===== src/rtl/mem_ctrl_pkg.sv =====
// Shared constants, size encodings and sequencer state codes for mem_ctrl.
package mem_ctrl_pkg;

    localparam int unsigned DEF_ADDR_LEN = 32;
    localparam int unsigned DEF_DATA_LEN = 32;
    localparam int unsigned CNT_W        = 3;

    localparam logic [31:0] DEF_IO_ADDR_BASE = 32'h0003_0000;
    localparam int unsigned IO_WINDOW_BYTES  = 8;

    localparam logic TRUE  = 1'b1;
    localparam logic FALSE = 1'b0;

    localparam logic [1:0] SIZE_B = 2'd0;
    localparam logic [1:0] SIZE_H = 2'd1;
    localparam logic [1:0] SIZE_W = 2'd2;

    typedef enum logic [1:0] {
        STATUS_IDLE  = 2'd0,
        STATUS_READ  = 2'd1,
        STATUS_WRITE = 2'd2,
        STATUS_DONE  = 2'd3
    } status_e;

    // Byte count of an access; the reserved encoding is treated as a word.
    function automatic logic [CNT_W-1:0] size_to_len(input logic [1:0] size);
        logic [CNT_W-1:0] len;
        case (size)
            SIZE_B:  len = CNT_W'(1);
            SIZE_H:  len = CNT_W'(2);
            SIZE_W:  len = CNT_W'(4);
            default: len = CNT_W'(4);
        endcase
        return len;
    endfunction

    function automatic logic [7:0] get_byte(input logic [31:0] word, input logic [1:0] idx);
        logic [7:0] b;
        case (idx)
            2'd0:    b = word[7:0];
            2'd1:    b = word[15:8];
            2'd2:    b = word[23:16];
            default: b = word[31:24];
        endcase
        return b;
    endfunction

endpackage


===== src/rtl/mem_ctrl.sv =====
// Memory controller: latches IF/LSB requests and serialises them onto a byte-wide RAM.
// Optional MEM_CTRL_IO_STALL_EN holds IO-window stores in IDLE while io_buffer_full is high.
module mem_ctrl
    import mem_ctrl_pkg::*;
#(
    parameter int unsigned           ADDR_LEN     = DEF_ADDR_LEN,
    parameter int unsigned           DATA_LEN     = DEF_DATA_LEN,
    parameter logic [ADDR_LEN-1:0]   IO_ADDR_BASE = ADDR_LEN'(DEF_IO_ADDR_BASE)
) (
    input  logic                clk,
    input  logic                rst,
    input  logic                rdy,
    input  logic                ena_from_if,
    input  logic [ADDR_LEN-1:0] pc_from_if,
    input  logic                drop_flag_from_if,
    output logic                ok_flag_to_if,
    output logic [DATA_LEN-1:0] inst_to_if,
    input  logic                ena_from_lsb,
    input  logic                wr_from_lsb,
    input  logic [ADDR_LEN-1:0] addr_from_lsb,
    input  logic [1:0]          size_from_lsb,
    input  logic [DATA_LEN-1:0] data_from_lsb,
    input  logic                rollback_from_rob,
    output logic                ok_flag_to_lsb,
    output logic [DATA_LEN-1:0] data_to_lsb,
    input  logic [7:0]          mem_din,
    output logic [7:0]          mem_dout,
    output logic [ADDR_LEN-1:0] mem_a,
    output logic                mem_wr,
    input  logic                io_buffer_full
);

    logic                r_if_pend;
    logic [ADDR_LEN-1:0] r_if_addr;
    logic                r_lsb_pend;
    logic                r_lsb_wr;
    logic [ADDR_LEN-1:0] r_lsb_addr;
    logic [1:0]          r_lsb_size;
    logic [DATA_LEN-1:0] r_lsb_data;

    status_e             r_state, w_state_nx;
    logic [CNT_W-1:0]    r_cnt, w_cnt_nx;
    logic [CNT_W-1:0]    r_len, w_len_nx;
    logic [ADDR_LEN-1:0] r_op_addr, w_op_addr_nx;
    logic [DATA_LEN-1:0] r_op_data, w_op_data_nx;
    logic                r_op_is_if, w_op_is_if_nx;
    logic [23:0]         r_buf, w_buf_nx;

    logic                w_ok_if_nx, w_ok_lsb_nx, w_mem_wr_nx;
    logic [DATA_LEN-1:0] w_inst_nx, w_data_lsb_nx;
    logic [ADDR_LEN-1:0] w_mem_a_nx;
    logic [7:0]          w_mem_dout_nx;
    logic                w_start_if, w_start_lsb;

    logic                w_if_in, w_if_req;
    logic [ADDR_LEN-1:0] w_if_addr_eff;
    logic                w_lsb_in, w_lsb_keep, w_lsb_req;
    logic                w_lsb_wr_eff;
    logic [ADDR_LEN-1:0] w_lsb_addr_eff;
    logic [1:0]          w_lsb_size_eff;
    logic [DATA_LEN-1:0] w_lsb_data_eff;
    logic                w_in_io, w_io_stall, w_abort;
    logic [DATA_LEN-1:0] w_word;

    // A request arriving this cycle is visible to IDLE arbitration immediately.
    assign w_if_in       = ena_from_if & ~drop_flag_from_if;
    assign w_if_req      = (r_if_pend | ena_from_if) & ~drop_flag_from_if;
    assign w_if_addr_eff = w_if_in ? pc_from_if : r_if_addr;

    // Rollback kills loads only; stores always survive.
    assign w_lsb_in       = ena_from_lsb & ~(rollback_from_rob & ~wr_from_lsb);
    assign w_lsb_keep     = r_lsb_pend & ~(rollback_from_rob & ~r_lsb_wr);
    assign w_lsb_req      = w_lsb_keep | w_lsb_in;
    assign w_lsb_wr_eff   = w_lsb_in ? wr_from_lsb   : r_lsb_wr;
    assign w_lsb_addr_eff = w_lsb_in ? addr_from_lsb : r_lsb_addr;
    assign w_lsb_size_eff = w_lsb_in ? size_from_lsb : r_lsb_size;
    assign w_lsb_data_eff = w_lsb_in ? data_from_lsb : r_lsb_data;

    assign w_in_io = (w_lsb_addr_eff - IO_ADDR_BASE) < ADDR_LEN'(IO_WINDOW_BYTES);

`ifdef MEM_CTRL_IO_STALL_EN
    assign w_io_stall = w_lsb_wr_eff & w_in_io & io_buffer_full;
`else
    logic w_unused_io;
    assign w_io_stall  = FALSE;
    assign w_unused_io = io_buffer_full ^ w_in_io;
`endif

    assign w_abort = r_op_is_if ? drop_flag_from_if : rollback_from_rob;

    // Final byte comes straight off mem_din in the completion cycle.
    always_comb begin
        case (r_len)
            CNT_W'(1): w_word = DATA_LEN'({24'h0, mem_din});
            CNT_W'(2): w_word = DATA_LEN'({16'h0, mem_din, r_buf[7:0]});
            default:   w_word = DATA_LEN'({mem_din, r_buf});
        endcase
    end

    // Arbitration and byte sequencing.
    always_comb begin
        w_state_nx    = r_state;
        w_cnt_nx      = r_cnt;
        w_len_nx      = r_len;
        w_op_addr_nx  = r_op_addr;
        w_op_data_nx  = r_op_data;
        w_op_is_if_nx = r_op_is_if;
        w_buf_nx      = r_buf;
        w_ok_if_nx    = FALSE;
        w_ok_lsb_nx   = FALSE;
        w_mem_wr_nx   = FALSE;
        w_inst_nx     = inst_to_if;
        w_data_lsb_nx = data_to_lsb;
        w_mem_a_nx    = mem_a;
        w_mem_dout_nx = mem_dout;
        w_start_if    = FALSE;
        w_start_lsb   = FALSE;

        case (r_state)
            STATUS_IDLE: begin
                if (w_lsb_req) begin
                    if (!w_io_stall) begin
                        w_start_lsb   = TRUE;
                        w_state_nx    = w_lsb_wr_eff ? STATUS_WRITE : STATUS_READ;
                        w_op_is_if_nx = FALSE;
                        w_op_addr_nx  = w_lsb_addr_eff;
                        w_op_data_nx  = w_lsb_data_eff;
                        w_len_nx      = size_to_len(w_lsb_size_eff);
                        w_cnt_nx      = CNT_W'(1);
                        w_mem_a_nx    = w_lsb_addr_eff;
                        w_mem_wr_nx   = w_lsb_wr_eff;
                        if (w_lsb_wr_eff) begin
                            w_mem_dout_nx = get_byte(32'(w_lsb_data_eff), 2'd0);
                        end
                    end
                end else if (w_if_req) begin
                    w_start_if    = TRUE;
                    w_state_nx    = STATUS_READ;
                    w_op_is_if_nx = TRUE;
                    w_op_addr_nx  = w_if_addr_eff;
                    w_len_nx      = CNT_W'(4);
                    w_cnt_nx      = CNT_W'(1);
                    w_mem_a_nx    = w_if_addr_eff;
                end
            end
            STATUS_READ: begin
                if (w_abort) begin
                    w_state_nx = STATUS_IDLE;
                end else if (r_cnt == (r_len + CNT_W'(1))) begin
                    w_state_nx = STATUS_DONE;
                    if (r_op_is_if) begin
                        w_ok_if_nx = TRUE;
                        w_inst_nx  = w_word;
                    end else begin
                        w_ok_lsb_nx   = TRUE;
                        w_data_lsb_nx = w_word;
                    end
                end else begin
                    if (r_cnt < r_len) begin
                        w_mem_a_nx = r_op_addr + ADDR_LEN'(r_cnt);
                    end
                    if (r_cnt >= CNT_W'(2)) begin
                        case (2'(r_cnt - CNT_W'(2)))
                            2'd0:    w_buf_nx[7:0]   = mem_din;
                            2'd1:    w_buf_nx[15:8]  = mem_din;
                            2'd2:    w_buf_nx[23:16] = mem_din;
                            default: w_buf_nx        = r_buf;
                        endcase
                    end
                    w_cnt_nx = r_cnt + CNT_W'(1);
                end
            end
            STATUS_WRITE: begin
                if (r_cnt < r_len) begin
                    w_mem_wr_nx   = TRUE;
                    w_mem_a_nx    = r_op_addr + ADDR_LEN'(r_cnt);
                    w_mem_dout_nx = get_byte(32'(r_op_data), r_cnt[1:0]);
                    w_cnt_nx      = r_cnt + CNT_W'(1);
                end else begin
                    w_ok_lsb_nx = TRUE;
                    w_state_nx  = STATUS_DONE;
                end
            end
            STATUS_DONE: begin
                w_state_nx = STATUS_IDLE;
            end
            default: begin
                w_state_nx = STATUS_IDLE;
            end
        endcase
    end

    always_ff @(posedge clk) begin
        if (rst) begin
            r_state        <= STATUS_IDLE;
            r_cnt          <= '0;
            r_len          <= '0;
            r_op_addr      <= '0;
            r_op_data      <= '0;
            r_op_is_if     <= FALSE;
            r_buf          <= '0;
            r_if_pend      <= FALSE;
            r_if_addr      <= '0;
            r_lsb_pend     <= FALSE;
            r_lsb_wr       <= FALSE;
            r_lsb_addr     <= '0;
            r_lsb_size     <= '0;
            r_lsb_data     <= '0;
            ok_flag_to_if  <= FALSE;
            ok_flag_to_lsb <= FALSE;
            inst_to_if     <= '0;
            data_to_lsb    <= '0;
            mem_a          <= '0;
            mem_dout       <= '0;
            mem_wr         <= FALSE;
        end else if (rdy) begin
            r_state        <= w_state_nx;
            r_cnt          <= w_cnt_nx;
            r_len          <= w_len_nx;
            r_op_addr      <= w_op_addr_nx;
            r_op_data      <= w_op_data_nx;
            r_op_is_if     <= w_op_is_if_nx;
            r_buf          <= w_buf_nx;
            r_if_pend      <= w_if_req & ~w_start_if;
            r_lsb_pend     <= w_lsb_req & ~w_start_lsb;
            if (w_if_in) begin
                r_if_addr <= pc_from_if;
            end
            if (w_lsb_in) begin
                r_lsb_wr   <= wr_from_lsb;
                r_lsb_addr <= addr_from_lsb;
                r_lsb_size <= size_from_lsb;
                r_lsb_data <= data_from_lsb;
            end
            ok_flag_to_if  <= w_ok_if_nx;
            ok_flag_to_lsb <= w_ok_lsb_nx;
            inst_to_if     <= w_inst_nx;
            data_to_lsb    <= w_data_lsb_nx;
            mem_a          <= w_mem_a_nx;
            mem_dout       <= w_mem_dout_nx;
            mem_wr         <= w_mem_wr_nx;
        end
    end

endmodule

===== config.mk =====
export PLATFORM = asap7
export DESIGN_NAME = mem_ctrl
export DESIGN_NICKNAME = d
export VERILOG_FILES = /design/src/rtl/mem_ctrl_pkg.sv /design/src/rtl/mem_ctrl.sv
export SDC_FILE = /design/constraint.sdc
export NUM_CORES = 1
export LEC_CHECK = 0
export BUFFER_PORTS_ARGS = -buffer_cell BUFx2_ASAP7_75t_R
export CAP_MARGIN = 20
export CORE_ASPECT_RATIO = 2
export CORE_UTILIZATION = 57
export CORNER = TC
export DETAILED_ROUTE_END_ITERATION = 6
export GPL_TIMING_DRIVEN = 1
export PLACE_DENSITY = 0.82
export RECOVER_POWER = 100
export SETUP_SLACK_MARGIN = 20.0
export SLEW_MARGIN = 10
export SYNTH_ARGS = -nofsm -noshare
export SYNTH_HDL_FRONTEND = slang
export SYNTH_SLANG_ARGS = --single-unit

===== constraint.sdc =====
# times in ps, capacitances in fF
create_clock -name clk -period 450 [get_ports clk]
set_input_delay 90 -clock clk [delete_from_list [all_inputs] [get_ports clk]]
set_output_delay 90 -clock clk [all_outputs]
set_load 2 [all_outputs]

# Word-level counts from Yosys, hierarchy flattened
# Cells that the tools add are included.
[totals] reg_bits=305 input_bits=115 output_inout_bits=107
[classes] addsub=4 n_lt_le_gt_ge=2 n_eq_ne=19 mux=53 n_bitwise=20 reduce_logical=18
[ops] cell="2-to-1 mux 32 bit" count=8
[ops] cell="case mux 32 bit (3 select lines)" count=1
[ops] cell="case mux 32 bit (2 select lines)" count=1
[ops] cell="adder 32 x 3 -> 32 bit" count=1
[ops] cell="2-to-1 mux 8 bit" count=3
[ops] cell="case mux 8 bit (3 select lines)" count=1
[ops] cell="AND reduction 6 bit" count=4
[ops] cell="2-to-1 mux 3 bit" count=7
[ops] cell="AND reduction 5 bit" count=4
[ops] cell="2-to-1 mux 1 bit" count=19
[ops] cell="case mux 8 bit (2 select lines)" count=1
[ops] cell="2-to-1 mux 2 bit" count=7
[ops] cell="inequality test 2 bit (second input constant)" count=6
[ops] cell="inverter 1 bit" count=10
[ops] cell="case mux 3 bit (3 select lines)" count=1
[ops] cell="AND 1 bit" count=8
[ops] cell="== test 2 x 1 -> 1 bit (second input constant)" count=4
[ops] cell="== test 2 bit (second input constant)" count=4
[ops] cell="logical NOT 2 bit" count=4
[ops] cell="case mux 2 bit (4 select lines)" count=1
[ops] cell="adder 3 x 1 -> 3 bit (second input constant)" count=2
[ops] cell="inequality test 3 bit (second input constant)" count=2
[ops] cell="case mux 3 bit (2 select lines)" count=1
[ops] cell="AND reduction 3 bit" count=2
[ops] cell="other kinds (11)" count=14

# Logic depth before layout (Yosys ltp)
# Gate-level depths: netlist of run 1.
[logic_depth] word_depth=9 mapped_depth=10

# Least setup slack after synthesis of run 1
# No wires, ideal clock.
[synth_timing] path_kind="reg2reg" from="reg r_cnt[0]" to="reg mem_a[30]" setup_ps=20.4 arrival_ps=350.3 required_time_ps=429.6 path_slack_ps=79.4 stages_incl_launch_ff=11 n_path_buf=1 period_less_slack_ps=370.6 path_cell_list="DFFHQNx1 -> NOR2x1 -> FAx1 -> MAJx2 -> OR4x1 -> BUFx2 -> OR3x1 -> XOR2x2 -> NAND2x1 -> OA211x2 -> AOI211x1"
[synth_via] elab_chain_cells=5
[synth_rtl] item="start: declaration" line_no="mem_ctrl.sv:42" text="logic [CNT_W-1:0] r_cnt, w_cnt_nx;"
[synth_rtl] item="start signal: assignment" line_no="mem_ctrl.sv:218" text="r_cnt <= w_cnt_nx;"
[synth_rtl] item="adder 32 x 3 -> 32 bit or less-than comparator 3 bit (tied branches)"
[synth_rtl] item="2-to-1 mux 32 bit" line_no="mem_ctrl.sv:159, mem_ctrl.sv:174"
[synth_rtl] item="2-to-1 mux 32 bit" line_no="mem_ctrl.sv:149" text="end else if (r_cnt == (r_len + CNT_W'(1))) begin"
[synth_rtl] item="2-to-1 mux 32 bit" line_no="mem_ctrl.sv:147" text="if (w_abort) begin"
[synth_rtl] item="case mux 32 bit (3 select lines)" line_no="mem_ctrl.sv:119" text="case (r_state)"
[synth_rtl] item="end signal: assignment" line_no="mem_ctrl.sv:239" text="mem_a <= w_mem_a_nx;"
[synth_rtl] item="end: declaration" line_no="mem_ctrl.sv:28" text="output logic [ADDR_LEN-1:0] mem_a,"
# Parallel ways exist; a longest one is shown, timed or not. The select of a mux whose other input is x is not followed.
# A chain may end at the register's enable or synchronous reset.

# Final worst setup path of run 1
[layout_timing] from="reg r_cnt[2]" to="reg inst_to_if[24]"
[layout_via] elab_chain_cells=2
[layout_rtl] item="== test 3 bit" line_no="mem_ctrl.sv:149"
[layout_rtl] item="AND reduction 5 bit (no line)"
[layout_rtl] item="end signal: assignment" line_no="mem_ctrl.sv:237" text="inst_to_if <= w_inst_nx;"
[layout_rtl] item="end: declaration" line_no="mem_ctrl.sv:17" text="output logic [DATA_LEN-1:0] inst_to_if,"
# Every way passes these cells.

==> impl_metrics.yaml, run 1 <==
timing:
  tightest_slew_ps: 298.9
  max_slew_margin_pct: 6.585
  fmax_mhz: 2342
  grt_setup_unrepaired: "no"
  min_period_over_period_pct: 94.87
  setup_tns_ps: 0
  hold_viol_final: 0
  finalSetupViolations: 0
  min_period_ps: 426.9
  timing.final.max_slew_violations: 0
  clock_skew_ps: 11.19
pwr:
  power_leakage_uw: 0.2251
  p_total_uw: 1840
  irDropWorstVdd_v: 0.003542
  powerDensity_nw_per_um2: 7343
setup_path:
  cp.required_ps: 524
  critPathSlowestCell: "DFFHQNx1"
  max_stage_delay_ps: 87
  rr_endpoint: "inst_to_if[24]$_SDFFE_PP0P_"
  setup.worst_path.class: "reg2reg"
  reg2regPathDepth: 8
  worst_r2r_startpoint: "r_cnt[2]$_SDFFE_PP0P_"
  crit_family: "simple AND/OR/NAND/NOR gates"
  startpoint_type: "flip-flop"
  crit_chain: "XOR2x2, AND4x1, OA21x2, OR2x2, AND5x1, BUFx6f, AND3x1, OA21x2"
  cpMostUsedCell: "OA21x2"
  path_max_fanout: 32
  crit_arrival_ps: 501
  path_buf_inv: 1
  endpoint_kind: "flip-flop"
  rrSetupSlack_ps: 23
die:
  die_height_um: 30.39
  std_cell_rows: 104
  fp.coreArea_um2: 397.3
  start_util_pct: 57.84
  io_pins: 222
  die_area_um2: 492.3
  die_w_um: 16.20
clocking:
  clkTransAtPathRegs_ps: 21
  cts_tree: "built"
  cts_root_buf: "BUFx8"
  clock_latency_ps: 90
  clockBufferDepth: 3
  numCtsBuffers: 16
  htreeDepth: 1
  cts_sinks: 305
  cts_hold_buf: 0
yosys:
  synth_fa_ha_area_share_pct: 0.1459
  synth_area_leaders: "DFFHQNx1 (39%), OA211x2 (13%), NAND2x1 (8.8%), AOI211x1 (5.1%), INVx1 (4.2%)"
  syn_nets: 1910
  netlist_area_um2: 229.8
  synth_top_area_cell: "DFFHQNx1"
  synth_comb_area_leader: "compound AO/OA/AOI/OAI gates"
  seq_area_frac_synth_pct: 38.70
  synth-simple-area-share_pct: 19.72
  synth_area_per_cell_um2: 0.1281
  ys_ff_latch: 305
  synth_top_area_share_pct: 38.70
  syn_inst: 1794
  synth.most_common_cell: "DFFHQNx1"
  yosys-top-cells-count: "DFFHQNx1 (305), OA211x2 (257), NAND2x1 (230), INVx1 (221), BUFx2 (131)"
  async_flop_share_pct: 0
  ys.flop_type: "DFFHQNx1"
  synth_compound_area_share_pct: 30.43
  synth-xor-area-share_pct: 1.751
  synth.distinct_cells: 38
  yosysWarnings: 1
final_layout:
  drive_gt1_share_pct: 39.19
  fin_area_um2: 250.6
  syn_to_final_growth_pct: 9.042
  nets: 2030
  diodes: 0
global_route:
  grt_usage_pct: 11.35
  grt_pass1_vias: 14890
  grt_max_degree: 124
  grt_pass1_wl_um: 7490
  grt_overflow: 0
routing:
  route.detailed.drc: 0
  wl_per_cell_um: 2.233
  firstDrtPassIters: 4
  vias_per_cell: 7.591
  ant_nets: 0
  dr.first_iter.drc_count: 397
  vias: 16180
  drt_wl_total_um: 4761
hold_path:
  hold_path.class: "in2reg"
  whs_endpoint: "r_lsb_addr[29]$_SDFFE_PP0P_"
  hp-start: "addr_from_lsb[29]"
  hold_path_depth: 2
placed_design:
  dpl_cell_area_um2: 244.2
  port-buffer-count: 220
  place_congestion: 0.5666
  hpwl_um: 3504
status:
  status: "completed"
flow_run:
  drv_cap: 0
flip-flops by register name, indices dropped and copies added, names as in the netlist:
register and count:
r_lsb_pend 1, r_lsb_data 32, r_op_addr 32, ok_flag_to_if 1
r_buf 24, r_cnt 3, r_state 2, r_op_is_if 1
r_if_addr 32, mem_dout 8, r_if_pend 1, r_lsb_addr 32
data_to_lsb 32, r_op_data 32, r_lsb_wr 1, mem_wr 1
r_lsb_size 2, r_len 3, mem_a 32, inst_to_if 32
ok_flag_to_lsb 1
logic make-up after synthesis:
logic type,Yosys count
compound gates,584
simple gates,504
buf+inv,374
flops,305
xor+xnor,25
fa+ha+maj,2
report_power, final:
group | internal [µW] | total (µW) | switching [µW]
Clock | 289 | 578 | 288
Sequential | 870 | 908 | 37.7
Combinational | 163 | 354 | 191
layout make-up:
class | count | area [µm²]
multi-input combinational | 1115 | 119.4
tap | 208 | 6.065
sequential | 305 | 88.94
clock buffer | 23 | 6.007
timing repair buffer | 253 | 19.33
clock inverter | 5 | 1.050
fill | 2059 | 146.7
inverter | 223 | 9.798
repair_timing:
action                     CTS  global route
setup buffers                0             0
gates resized for setup      0             2
setup endpoints to repair    0            26
cell usage in the layout, fill, tap and decap left out, drive strengths merged:
cell type	instances
OR4	20
AOI22	1
CKINVDC	2
AOI21	14
OR3	33
OA21	71
DFFHQN	305
AND3	49
AO33	1
INV	226
OA211	257
OA222	1
XNOR2	16
OR2	46
AND2	67
AO21	82
BUF	276
NAND2	230
AO32	1
NOR3	2
XOR2	9
AOI211	67
OAI21	50
OR5	6
MAJ	1
OA31	3
NAND3	1
AO221	25
AND5	3
AO22	10
FA	1
NOR2	40
AND4	7
OAI22	1
stage by stage:
step | worst slack, ps | cells | hold WS, ps | util [%]
after floorplan | 79.35 | 1794 | 56.38 | -
after global placement | 16.90 | 2104 | 58.29 | 61.47
after detailed placement | 13.82 | 2104 | 58.24 | 61.47
after CTS | 30.36 | 2132 | 29.62 | 63.25
after global routing | 15.15 | 2132 | 29.66 | 63.07
final | 23.06 | 2132 | 33.39 | 63.07
metal layers:
layer | vias up | routed length (µm) | global-route usage, % | part of all wire [%]
M6 | 0 | 0 | 0 | 0
M4 | 108 | 483 | 2.701 | 10
M2 | 8729 | 1663 | 24.64 | 35
M3 | 947 | 2464 | 24.73 | 52
M7 | - | 0 | 0 | 0
M1 | 6400 | - | - | -
M5 | 0 | 150 | 2.790 | 3.2
how the worst max path moves through the flow:
stage                                startpoint                          end  slack [ps]  depth (start not counted)
after global routing      r_cnt[2]$_SDFFE_PP0P_  inst_to_if[31]$_SDFFE_PP0P_          15                          8
after floorplan           r_cnt[0]$_SDFFE_PP0P_       mem_a[30]$_SDFFE_PP0P_          79                         10
final                     r_cnt[2]$_SDFFE_PP0P_  inst_to_if[24]$_SDFFE_PP0P_          23                          8
after detailed placement      drop_flag_from_if       mem_a[18]$_SDFFE_PP0P_          14                          8
after global placement        drop_flag_from_if       mem_a[12]$_SDFFE_PP0P_          17                          8
after CTS                 r_cnt[2]$_SDFFE_PP0P_       mem_a[15]$_SDFFE_PP0P_          30                          7
Note: power is estimated with default switching activity, not from simulation.
==> run 2, diff against run 1 <==
Settings changed: CORE_UTILIZATION 57 to 50, PLACE_DENSITY 0.82 to 0.74.
==> run 2 against run 1 <==
Net effect: clock skew down 0.41 ps; combinational power up 1%; power down 2.3%; routed wire length up 1.8%; non-clock buffer count up 8; critical path depth up 1.
==> impl_metrics.yaml, run 2 (synthesis gave the netlist of run 1 again) <==
pwr:
  p_seq_share_pct: 50.6
  irDropWorstVdd_v: 0.005007
  clock_power_share_pct: 29.5
  internal-power_uw: 1287
  power_leakage_uw: 0.2258
  p_sw_share_pct: 28.39
  comb_power_share_pct: 20.0
  powerDensity_nw_per_um2: 7152
  p_switching_uw: 510.5
global_route:
  grt_max_degree: 107
  grt_pass1_vias: 14640
  grt_pass1_wl_um: 7530
  grt_overflow: 0
  grt_usage_pct: 10.23
timing:
  setup_tns_ps: 0
  fmax_mhz: 2355
  max_slew_margin_pct: 7.098
  hold_viol_final: 0
  min_period_over_period_pct: 94.34
  clock_skew_ps: 10.79
  tightest_slew_ps: 297.3
  grt_setup_unrepaired: "no"
  min_period_ps: 424.5
  timing.final.max_slew_violations: 0
  finalSetupViolations: 0
clocking:
  cts_root_buf: "BUFx8"
  htreeDepth: 1
  clkTransAtPathRegs_ps: 19
  cts_tree: "built"
  clockBufferDepth: 3
  cts_hold_buf: 0
  cts_setup_buffers: 0
  clock_latency_ps: 90
  numCtsBuffers: 16
  cts_sinks: 305
setup_path:
  path_max_fanout: 14
  crit_chain: "BUFx2, INVx2, AND4x1, OA21x2, OR2x2, AND5x2, BUFx2, AND3x1, OA21x2"
  cp.required_ps: 524
  setup.worst_path.class: "reg2reg"
  critPathSlowestCell: "DFFHQNx1"
  endpoint_kind: "flip-flop"
  path_buf_inv: 3
  crit_family: "simple AND/OR/NAND/NOR gates"
  startpoint_type: "flip-flop"
  max_stage_delay_ps: 68
  crit_arrival_ps: 499
routing:
  drt_wl_total_um: 4847
  route.detailed.drc: 0
  wl_m2_um: 1804
  wl_m3_um: 2485
  wl_per_cell_um: 2.253
  vias_per_cell: 7.522
  dr.first_iter.drc_count: 315
  m4_length_um: 447
  vias: 16180
  firstDrtPassIters: 4
  ant_nets: 0
final_layout:
  fillers: 2348
  multi_input_area_um2: 119.8
  syn_to_final_growth_pct: 9.397
  final_cell_mix: "DFFHQNx1 (305), OA211x2 (257), BUFx2 (231), NAND2x1 (230), INVx1 (220)"
  nets: 2038
  seqCellArea_um2: 88.94
  diodes: 0
  final_core_util_pct: 55.48
  final_common_cell: "DFFHQNx1"
  drive_gt1_share_pct: 39.66
status:
  status: "completed"
die:
  fp.coreArea_um2: 453.1
  die_area_um2: 554.5
  start_util_pct: 50.71
  std_cell_rows: 111
  die_height_um: 32.32
  die_w_um: 17.16
  io_pins: 222
flow_run:
  drv_cap: 0
hold_path:
  hold_path.class: "in2reg"
placed_design:
  port-buffer-count: 220
  place_congestion: 0.5467
  hpwl_um: 3574
[run 2: cell count changes in the layout (fill, tap and decap cells not counted), moves of 2 or more]
cell    change
BUFx3       +7
BUFx2       -3
BUFx6f      +3
INVx2       +3
AND5x1      -2
AND5x2      +2
BUFx10      -2
INVx1       -2
OR4x1       -2
OR4x2       +2
[run 2: power by group through the flow]
stage | registers [µW] | logic (µW) | clock network (µW)
finish | 909 | 359 | 530
global route | 909 | 377 | 557
CTS | 911 | 359 | 534
detailed placement | 938 | 359 | 0
global placement | 938 | 355 | 0
floorplan | 931 | 294 | 0
[run 2: per-stage QoR]
step	hold slack [ps]	worst slack (ps)	instances	power [µW]	instance area [µm²]
after global routing	29.03	17.34	2151	1843	251.4
after global placement	58.34	33.54	2126	1293	245.5
after floorplan	56.38	79.35	1794	1226	229.8
after detailed placement	57.93	24.50	2126	1297	245.5
after CTS	31.82	20.42	2151	1804	251.7
final	34.86	25.45	2151	1798	251.4
[run 2: cell type report]
type / count / area share (%)
Clock buffer: 20 / 2.071
Inverter: 223 / 3.897
Tap cell: 222 / 2.575
Clock inverter: 5 / 0.3886
Timing Repair Buffer: 261 / 8.050
Multi-Input combinational cell: 1115 / 47.64
Sequential cell: 305 / 35.38
[run 2: worst paths after layout]
check	start	endpoint	slack [ps]	cells past startpoint
max	r_cnt[0]$_SDFFE_PP0P_	inst_to_if[31]$_SDFFE_PP0P_	25	9
min	pc_from_if[7]	r_if_addr[7]$_SDFFE_PP0P_	35	2
max reg2reg	r_cnt[0]$_SDFFE_PP0P_	inst_to_if[31]$_SDFFE_PP0P_	25	9
min reg2reg	mem_a[7]$_SDFFE_PP0P_	mem_a[7]$_SDFFE_PP0P_	58	1
[run 2: routing by layer]
| layer | GRT usage [%] | vias up | part of all wire [%] |
|---|---|---|---|
| M1 | - | 6412 | - |
| M2 | 22.66 | 8818 | 37 |
| M7 | 0 | - | 0 |
| M6 | 0 | 0 | 0 |
| M3 | 22.18 | 859 | 51 |
| M4 | 2.746 | 90 | 9.2 |
| M5 | 1.851 | 0 | 2.2 |
[run 2: worst reg2reg max path: stages (launching register included)]
cell and delay [ps]:
DFFHQNx1 68, BUFx2 44, INVx2 31, AND4x1 36
OA21x2 32, OR2x2 29, AND5x2 66, BUFx2 52
AND3x1 30, OA21x2 22
[run 2: what timing repair did]
action,in CTS,in global routing
setup endpoints to repair,1,46
gates resized for setup,1,3
pin swaps,0,0
hold endpoints to repair,0,0
